### src/rtl/seq_div_nbits.sv
// seq_div_nbits -- sequential unsigned restoring divider.
//
// One quotient bit is resolved per clock edge, so a division takes exactly
// `width` cycles from the accepting edge to the done pulse, whatever the
// operand values. The per-step trial subtraction goes through full_sub_nbits,
// which keeps the divide path on the same subtractor structure as the rest of
// the calculator datapath.
//
// Ports
//   clk_i    in            clock, rising edge
//   rst_ni   in            asynchronous active-low reset
//   start_i  in            request a division (sampled only while idle)
//   a_i      in  [width]   dividend, captured on the accepting edge
//   b_i      in  [width]   divisor, captured on the accepting edge
//   busy_o   out           division in progress
//   done_o   out           one-cycle completion pulse
//   q_o      out [width]   quotient, held until the next completion
//   r_o      out [width]   remainder, held until the next completion
//   div0_o   out           last completed division had a zero divisor

// full_sub_nbits -- ripple-borrow subtractor, s_o = a_i - b_i modulo 2**width.
//
// Ports
//   a_i  in  [width]  minuend
//   b_i  in  [width]  subtrahend
//   s_o  out [width]  difference
module full_sub_nbits #(
  parameter int width = 8
) (
  input  logic [width-1:0] a_i,
  input  logic [width-1:0] b_i,
  output logic [width-1:0] s_o
);

  logic borrow;

  // NOTE: every variable written here gets a value before any branch or loop
  // can skip it; otherwise synthesis infers a latch to hold the old value.
  always_comb begin
    s_o    = '0;
    borrow = 1'b0;
    for (int i = 0; i < width; i++) begin
      s_o[i] = a_i[i] ^ b_i[i] ^ borrow;
      borrow = (~a_i[i] & b_i[i]) | (~(a_i[i] ^ b_i[i]) & borrow);
    end
  end

endmodule

module seq_div_nbits #(
  parameter int width = 8
) (
  input  logic             clk_i,
  input  logic             rst_ni,
  input  logic             start_i,
  input  logic [width-1:0] a_i,
  input  logic [width-1:0] b_i,
  output logic             busy_o,
  output logic             done_o,
  output logic [width-1:0] q_o,
  output logic [width-1:0] r_o,
  output logic             div0_o
);

  localparam int cnt_w = $clog2(width + 1);

  typedef enum logic {
    st_idle,
    st_run
  } state_t;

  state_t             state;
  logic [width-1:0]   a_reg;     // dividend, shifted out MSB first
  logic [width-1:0]   b_reg;     // divisor
  logic [width-1:0]   r_reg;     // partial remainder
  logic [width-1:0]   q_reg;     // quotient, shifted in LSB first
  logic [cnt_w-1:0]   cnt;       // steps already taken
  logic               div0_reg;

  logic [width:0]     p;         // remainder with the next dividend bit appended
  logic [width:0]     d;         // trial difference p - b
  logic               borrow;
  logic [width-1:0]   r_next;
  logic [width-1:0]   q_next;
  logic               last_step;

  assign p = {r_reg, a_reg[width-1]};

  full_sub_nbits #(
    .width(width + 1)
  ) u_sub (
    .a_i(p),
    .b_i({1'b0, b_reg}),
    .s_o(d)
  );

  // Because r_reg < b_reg always holds, p < 2*b_reg and a non-negative
  // difference fits in `width` bits, so the extra MSB is a clean borrow flag.
  // With b_reg == 0 the borrow never fires, giving all-ones quotient and the
  // dividend as remainder without a dedicated path.
  assign borrow    = d[width];
  assign r_next    = borrow ? p[width-1:0] : d[width-1:0];
  assign q_next    = {q_reg[width-2:0], ~borrow};
  assign last_step = (cnt == cnt_w'(width - 1));

  // NOTE: all state, including the datapath registers, is reset so an aborted
  // division leaves no stale operands and outputs come back to known zeros.
  always_ff @(posedge clk_i or negedge rst_ni) begin
    if (!rst_ni) begin
      state    <= st_idle;
      a_reg    <= '0;
      b_reg    <= '0;
      r_reg    <= '0;
      q_reg    <= '0;
      cnt      <= '0;
      div0_reg <= 1'b0;
      busy_o   <= 1'b0;
      done_o   <= 1'b0;
      q_o      <= '0;
      r_o      <= '0;
      div0_o   <= 1'b0;
    end else begin
      // NOTE: non-blocking assignments throughout, so every register samples
      // the pre-edge values regardless of statement order.
      done_o <= 1'b0;
      case (state)
        st_idle: begin
          if (start_i) begin
            a_reg    <= a_i;
            b_reg    <= b_i;
            r_reg    <= '0;
            q_reg    <= '0;
            cnt      <= '0;
            div0_reg <= (b_i == '0);
            busy_o   <= 1'b1;
            state    <= st_run;
          end
        end
        st_run: begin
          a_reg <= a_reg << 1;
          r_reg <= r_next;
          q_reg <= q_next;
          cnt   <= cnt + cnt_w'(1);
          if (last_step) begin
            q_o    <= q_next;
            r_o    <= r_next;
            div0_o <= div0_reg;
            done_o <= 1'b1;
            busy_o <= 1'b0;
            state  <= st_idle;
          end
        end
        default: state <= st_idle;
      endcase
    end
  end

endmodule

### config.mk
export PLATFORM = asap7
export DESIGN_NAME = seq_div_nbits
export DESIGN_NICKNAME = d
export VERILOG_FILES = /design/src/rtl/seq_div_nbits.sv
export SDC_FILE = /design/constraint.sdc
export NUM_CORES = 1
export LEC_CHECK = 0
export BUFFER_PORTS_ARGS = -buffer_cell BUFx2_ASAP7_75t_R
export CAP_MARGIN = 10
export CORE_ASPECT_RATIO = 1.5
export CORE_UTILIZATION = 50
export CORNER = WC
export CTS_CLUSTER_SIZE = 24
export DETAILED_ROUTE_END_ITERATION = 10
export GPL_ROUTABILITY_DRIVEN = 0
export PLACE_DENSITY = 0.71
export SLEW_MARGIN = 10
export SYNTH_ARGS = -nofsm -noshare
export SYNTH_HDL_FRONTEND = slang
export SYNTH_SLANG_ARGS = --single-unit
### constraint.sdc
# times in ps, capacitances in fF
create_clock -name clk_i -period 1250 [get_ports clk_i]
set_clock_uncertainty 10 [all_clocks]
set_input_delay 250 -clock clk_i [delete_from_list [all_inputs] [get_ports clk_i]]
set_output_delay 250 -clock clk_i [all_outputs]
set_load 0.5 [all_outputs]
==> results of run 1 <==
## layer usage
metal  vias up  wire length, um  global-route usage, %
M7           -                0                      0
M6           0                0                      0
M5           0               17                   2.23
M4          18               58                   2.35
M3         110              373                   15.2
M2        1486              249                   15.2
M1         990                -                      -
## critical path, cell delays in order, from the launching register on
cell         delay [ps]
DFFASRHQNx1         118
AND2x2               50
FAx1                 30
INVx1                29
FAx1                 34
INVx1                29
FAx1                 34
INVx1                29
FAx1                 34
INVx1                29
FAx1                 34
INVx1                29
FAx1                 44
FAx1                 55
XOR2x2               99
AND2x2               53
OA31x2               41
## synth_stat cells, types with 4 or more instances
library cell  number
AND2x2             7
AND3x1             8
AND4x1             8
AO21x1            10
AO31x2             8
AOI21x1           16
BUFx2             21
DFFASRHQNx1       56
FAx1               7
INVx1             36
NAND2x1           13
NOR2x1             9
OA211x2            8
OA21x2             4
OA31x2            14
OAI21x1           16
OR3x1             11
## per-stage QoR
stage	hold WS [ps]	std cells
3_5_place_dp	73.8	424
5_1_grt	74.2	433
2_1_floorplan	69.1	323
4_1_cts	70.4	431
6_report	70.1	433
3_3_place_gp	72.3	424
## power by group through the flow
stage               combinational (mW)  clock [mW]  sequential (mW)
global route                     0.141      0.0232           0.0939
global placement                 0.131           0           0.0935
CTS                              0.133      0.0222           0.0925
detailed placement               0.133           0           0.0937
floorplan                        0.125           0           0.0892
finish                           0.133      0.0218           0.0923
## cells by family (layout without fill, tap and decap cells)
| kind of cell | count (synthesis) | after routing | share of synthesized area [%] |
|---|---|---|---|
| compound gates | 79 | 79 | 25.6 |
| buf+inv | 61 | 87 | 8.52 |
| simple gates | 60 | 60 | 12.5 |
| flops | 56 | 56 | 48.5 |
| fa+ha+maj | 7 | 7 | 3.26 |
| xor+xnor | 4 | 4 | 1.46 |
| other cells | 1 | 56 | 0.0999 |
## worst max-delay path by stage
stage                         from       end  cells past startpoint
final                     a_reg[7]  r_reg[1]                     16
after global routing      a_reg[7]  r_reg[2]                     16
after CTS                 a_reg[7]    r_o[2]                     16
after detailed placement  a_reg[7]    r_o[2]                     16
after global placement    a_reg[7]  r_reg[1]                     16
after floorplan           a_reg[7]  r_reg[5]                     17
## final cells by class
cell class	count	area, sq um
fillers	461	35.6
well taps	84	2.45
tie cells	56	2.45
repair buffers	43	3.31
multi-input cells	150	18.8
clock buffers	7	0.860
inverters	37	1.66
flip-flops and latches	56	21.2
==> metrics, run 1 <==
worst min path class register to register; CTS tree done; Final Net Count around 380; clock latency on the worst-skew pair about 86 ps; switching part of the total power 38.8%; Port Buffers 37; global router's overall resource usage 7.17%; CP Class register to register; worst slack, placed ~440 ps; Tcrit/Tclk final roughly 65%; Clock power frac under 10%; synthesized area between 40 and 50 sq um; status completed; Synth area leader DFFASRHQNx1; area share of the largest cell type after synthesis between 40% and 50%; ys flop type DFFASRHQNx1; R2R depth 16; first-pass GRT wire length about 1.2 mm; vias in the first global route 2537; Die H 13.5 um; Final WS setup 435 ps; Comb pwr share around 54%; Crit Path Max Fanout 14; CTS Buf Count 5; drt initial violations 62; CTS root buffer BUFx4; max cap viols 0; Post CTS Setup Buffer Count 0; placed cell area between 40 and 50 sq um; routed len/inst roughly 1.6 um; WHS Path Cells 1; reg2reg start a_reg[7]; maximum vdd drop roughly 1.7 mV; number of diodes 0; crit start category register; fraction of registers with async set/reset 100%; PwrDens between 4000 and 5000 nW/um^2; Arrival @ worst endpoint around 860 ps; CTS Buffer Depth 2; share of post-route cells with drive strength above 1 ~28%; minimum clock period roughly 820 ps; I/O pin count 38; H-tree depth 2; P_int 0.151 mW; Layout area overhead 15.9%; Worst R2R Setup Slack about 430 ps; drt drc 0; WP data required 1297 ps; Finished Cell Area approximately 50 sq um; vias per cell between 6 and 7; post-route ant nets 0; estimated wirelength of the detail-placed design 514 um; P_sw 0.0958 mW; Clock transition at path regs about 45 ps; sequential-to-total area share from yosys stat 48.5%; Chip Width between 9 and 10 um; total power around 0.25 mW; die area between 100 and 150 sq um; Synth Register Bits 56; normalized max-slew margin 31.3%; Mapped Cells 268; Initial Utilization 50.7%; Worst Hold Endpoint q_reg[1]; hold_sp q_reg[0]; Pre-antenna DRT Iters 3; largest cells by area after synthesis DFFASRHQNx1 48%, OA31x2 7.0%, AO31x2 4.3%; Reg power frac 37.4%; Site Rows 42; Yosys cell types 27; Setup violations, final 0; largest net degree at the start of global routing 42; CTS sink count between 50 and 60; TNS Setup 0 ps; final hold violation count 0; Worst setup EP type register; most frequent cells in the layout 56 x DFFASRHQNx1, 56 x TIEHIx1, 39 x BUFx2; Lkg Pwr approximately 400 nW; worst r2r dst r_reg[1]; RSZ-0062 raised after global routing no; total number of vias 2604; hold_buf cts 0; Yosys Warn Count 1; Slew Limit Fails 0; Mapped Avg Cell Area between 0.15 and 0.2 sq um; Fmax between 1000 and 1500 MHz; post-layout util between 50 and 60%; Worst-Margin Slew roughly 220 ps; core region area roughly 86 sq um; CTS resizes 0; Post-Route WL ~700 um; grt total ovfl 0
(Power assumes the default switching activity.)
==> run 2: changes to the inputs <==
- clock period: 1250 -> 790 ps (I/O delays scaled with it)
==> metrics, run 2 (synthesized netlist as in run 1, its figures left out) <==
drt initial violations 37 (-40%); final hold violation count 0 (unchanged); R2R depth 18 (+2); Post-Route WL 719 um (+2.9%); Layout area overhead 17.8%; placed cell area 50.0 sq um (+0.71%); RSZ-0062 raised after global routing yes; Port Buffers 37 (unchanged); clock latency on the worst-skew pair 86 ps (about the same); grt total ovfl 0 (unchanged); M2 WL 255 um (+2.4%); estimated wirelength of the detail-placed design 524 um (+1.9%); CTS tree done; Fmax 1280 MHz (+4.6%); Worst setup EP type register; Final Net Count 382 (+1.9%); Worst R2R Setup Slack 11 ps (-424 ps); reg2reg start b_reg[0]; largest net degree at the start of global routing 42 (unchanged); global router's overall resource usage 7.36% (+0.19 points); Crit Path Max Fanout 5 (-9); most frequent cells in the layout 56 x DFFASRHQNx1, 56 x TIEHIx1, 45 x BUFx2; routed len/inst 1.63 um (+1.0%); worst min path class register to register; minimum clock period 779 ps (-36.0 ps); DR WL M3 391 um (+4.8%); CP Class register to register; crit start category register; CTS Buffer Depth 2 (unchanged); maximum vdd drop 2.69 mV (+62%); Site Rows 42 (unchanged); Initial Utilization 50.7% (unchanged); vias in the first global route 2650 (+4.5%); Critical Path End q_o[0]; max cap viols 0 (unchanged); share of post-route cells with drive strength above 1 29.7% (+1.9 points); Clock transition at path regs 41 ps (-3 ps); status completed; worst r2r dst q_o[0]; post-route ant nets 0 (unchanged); CTS Buf Count 5 (unchanged); Chip Width 9.64 um (unchanged); Tcrit/Tclk final 98.6% (+33 points); Slew Limit Fails 0 (unchanged); Setup violations, final 0 (unchanged); CTS sink count 56 (unchanged); Lkg Pwr 413 nW (+3.1%); normalized max-slew margin 16.1% (-15 points); total number of vias 2695 (+3.5%); Arrival @ worst endpoint 829 ps (-33 ps); Die H 13.5 um (unchanged); number of diodes 0 (unchanged); I/O pin count 38 (unchanged); H-tree depth 2 (unchanged); core region area 86.3 sq um (unchanged); Finished Cell Area 51.6 sq um (+1.6%); post-layout util 59.7% (+0.96 points); PwrDens 8130 nW/um^2 (+67%); Pre-antenna DRT Iters 3 (unchanged); die area 130 sq um (unchanged); CTS root buffer BUFx4; drt drc 0 (unchanged); Worst-Margin Slew 268 ps (+48.7 ps); WHS Path Cells 1 (unchanged); Worst Setup SP b_reg[0]; WP data required 840 ps (-457 ps); WL M4 52 um (-10%); hold_buf cts 0 (unchanged); vias per cell 6.11 (+1.6%); first-pass GRT wire length 1.21 mm (+2.8%)
run 2: changes by cell type in the layout (fill, tap and decap cells not counted), sizes merged:
cell,previous run,this run
BUF,50,57
INV,37,38
run 2: how the worst min path moves through the flow:
| stage | start | slack [ps] | endpoint |
|---|---|---|---|
| global placement | a_reg[3] | 73 | a_reg[4] |
| detailed placement | a_reg[2] | 73 | a_reg[3] |
| global route | a_reg[2] | 77 | a_reg[3] |
| floorplan | a_reg[3] | 69 | a_reg[4] |
| finish | a_reg[6] | 71 | a_reg[7] |
| CTS | q_reg[1] | 72 | q_reg[2] |
run 2: power breakdown:
part           switching [mW]  internal [mW]  leakage, nW  total [mW]
clock network          0.0194         0.0145         14.5      0.0339
registers              0.0289          0.116          134       0.145
logic                   0.114          0.126          265       0.240
run 2: what timing repair did:
action                     CTS  global route
setup endpoints to repair    8            17
hold endpoints to repair     0             0
resized for setup            0             6
setup buffers                4             1
pin swaps                    1             0
cloned                       0             0
run 2: layer usage:
metal,vias up,global-route usage (%),share of wire (%)
M7,-,0,0
M1,1006,-,-
M5,0,2.39,2.6
M3,116,15.6,54
M6,0,0,0
M2,1554,15.7,35
M4,19,2.31,7.2
run 2: stage by stage:
stage	hold WS [ps]	instances	TNS [ps]	setup slack (ps)	total power, mW
after CTS	72.1	440	0	3.46	0.410
final	70.6	441	0	10.7	0.419
after global placement	73.4	428	0	11.8	0.361
after global routing	76.7	441	-310	-23.8	0.438
after floorplan	69.1	323	0	3.99	0.339
after detailed placement	72.8	428	-27.7	-5.04	0.365
run 2: area by class of cell:
| class | count | area [sq um] |
|---|---|---|
| fill | 491 | 34.8 |
| sequential | 56 | 21.2 |
| multi-input combinational | 150 | 19.1 |
| timing repair buffer | 50 | 3.85 |
| tap | 84 | 2.45 |
| tie | 56 | 2.45 |
| inverter | 37 | 1.66 |
| clock buffer | 7 | 0.787 |
| clock inverter | 1 | 0.0729 |
run 2: worst max-delay path, cell delays in order (launching register included):
cell and delay [ps]:
DFFASRHQNx1 94, INVx1 21, AND2x2 35, FAx1 31, INVx1 28, FAx1 36
INVx1 29, FAx1 35, INVx1 30, FAx1 35, INVx1 29, FAx1 34
INVx1 29, FAx1 49, FAx1 49, XOR2x2 71, BUFx2 44, OR4x1 32
OA21x2 33
==> run 3: changes to the inputs <==
- clock period: 790 -> 810 ps (I/O delays scaled with it)
==> metrics, run 3 (synthesized netlist as in run 1, its figures left out) <==
post-layout instance count excluding filler cells 435 (-1.4%); Tcrit/Tclk final 95.8% (-2.8 points); Setup violations, final 0 (unchanged); Post-Route WL 725 um (+0.83%); global router's overall resource usage 7.43% (+0.062 points); total number of vias 2618 (-2.9%); die area 130 sq um (unchanged); hold_buf cts 0 (unchanged); Lkg Pwr 396 nW (-4.3%); CP Class register to register; post-layout util 58.8% (-0.96 points); largest net degree at the start of global routing 42 (unchanged); total power 0.386 mW (-7.9%); crit start category register; CTS root buffer BUFx4; most frequent cells in the layout 56 x DFFASRHQNx1, 56 x TIEHIx1, 42 x BUFx2; CTS sink count 56 (unchanged); estimated wirelength of the detail-placed design 533 um (+1.7%); I/O pin count 38 (unchanged); Layout area overhead 15.9%; vias in the first global route 2533 (-4.4%); status completed; H-tree depth 2 (unchanged); Pre-antenna DRT Iters 5 (+2); placed cell count 426 (-0.47%); Worst setup EP type register; Crit Path Max Fanout 7 (+2); CTS Buffer Depth 2 (unchanged); CTS tree done; fill count 451 (-8.1%); grt total ovfl 0 (unchanged); CTS Buf Count 5 (unchanged); Worst-Margin Slew 261 ps (-7.41 ps); R2R depth 17 (-1); vias per cell 6.02 (-1.5%); worst slack, placed 18.4 ps (+23.4 ps); cell mode on critical path FAx1; Arrival @ worst endpoint 824 ps (-5 ps); core region area 86.3 sq um (unchanged); Fmax 1290 MHz (+0.41%); share of post-route cells with drive strength above 1 28.2% (-1.5 points); CP delay by family, top adder cells; CP max stage cell DFFASRHQNx1; Final WS setup 33.9 ps (+23.2 ps); Final Net Count 377 (-1.3%); maximum vdd drop 2.34 mV (-13%); crit path buf inv count 6 (-1); normalized max-slew margin 18.4% (+2.3 points); max cap viols 0 (unchanged); Site Rows 42 (unchanged); first-pass GRT wire length 1.21 mm (-0.17%); number of diodes 0 (unchanged); WP data required 858 ps (+18 ps); PwrDens 7600 nW/um^2 (-6.4%); drt drc 0 (unchanged); Chip Width 9.64 um (unchanged); Initial Utilization 50.7% (unchanged); max incr delay on CP 94 ps (about the same); clock latency on the worst-skew pair 86 ps (about the same); Port Buffers 37 (unchanged); worst min path class input pin to async pin; drt initial violations 60 (+62%); minimum clock period 776 ps (-3.18 ps); final hold violation count 0 (unchanged); routed len/inst 1.67 um (+2.2%); post-route ant nets 0 (unchanged); RSZ-0062 raised after global routing yes; reg2reg start b_reg[0]; Worst R2R Setup Slack 34 ps (+23 ps); Die H 13.5 um (unchanged); Clock transition at path regs 41 ps (about the same); cells along the critical path INVx1 > AND2x2 > FAx1 > INVx1 > FAx1 > INVx1 > FAx1 > INVx1 > FAx1 > INVx1 > FAx1 > INVx1 > FAx1 > FAx1 > XOR2x2 > AND2x2 > OA31x2; worst r2r dst r_o[4]; Slew Limit Fails 0 (unchanged)
## run 3: layout make-up
class,instances,area [sq um],area share (%)
multi-input cells,151,19.1,37.6
repair buffers,44,3.24,6.38
tie cells,56,2.45,4.83
clock inverters,2,0.146,0.287
inverters,37,1.66,3.27
well taps,84,2.45,4.83
flip-flops and latches,56,21.2,41.8
clock buffers,5,0.510,1.01
## run 3: worst register-to-register path, stage delays in order (launching register included)
cell and delay (ps):
DFFASRHQNx1 94, INVx1 21, AND2x2 35, FAx1 31, INVx1 28, FAx1 34, INVx1 29, FAx1 34
INVx1 29, FAx1 34, INVx1 29, FAx1 34, INVx1 29, FAx1 49, FAx1 64, XOR2x2 82
AND2x2 45, OA31x2 39
## run 3: timing repair
item / in CTS / in global routing
hold endpoints to repair: 0 / 0
endpoints found under the setup margin: 0 / 13
resized for setup: 0 / 3
setup buffers: 0 / 1
## run 3: routing by layer
layer | wire [um] | global-route usage (%) | up-vias
M6 | 0 | 0 | 0
M7 | 0 | 0 | -
M5 | 20 | 2.17 | 0
M2 | 256 | 15.9 | 1488
M3 | 397 | 15.9 | 111
M4 | 50 | 2.28 | 24
M1 | - | - | 995
## run 3: per-stage QoR
stage	hold WS, ps	area, sq um	TNS [ps]
finish	67.2	50.8	0
CTS	68.6	50.4	0
global route	66.7	50.8	-16.9
global placement	73.0	49.7	0
floorplan	69.1	46.2	0
detailed placement	71.5	49.7	0
## run 3: worst max-delay path by stage
stage | startpoint | to | slack, ps | cells past startpoint
after global placement | b_reg[0] | r_o[1] | 31 | 17
final | b_reg[0] | r_o[4] | 34 | 17
after CTS | b_reg[0] | r_o[2] | 12 | 17
after detailed placement | b_reg[0] | r_o[6] | 18 | 17
after floorplan | a_reg[7] | r_reg[5] | 12 | 17
after global routing | b_reg[0] | r_o[3] | -4 | 17
## run 3: power breakdown
part | total [mW] | switching (mW) | leakage [nW] | internal [mW]
registers | 0.142 | 0.0282 | 134 | 0.113
clock network | 0.0285 | 0.0189 | 10.4 | 0.00964
logic | 0.216 | 0.106 | 251 | 0.110
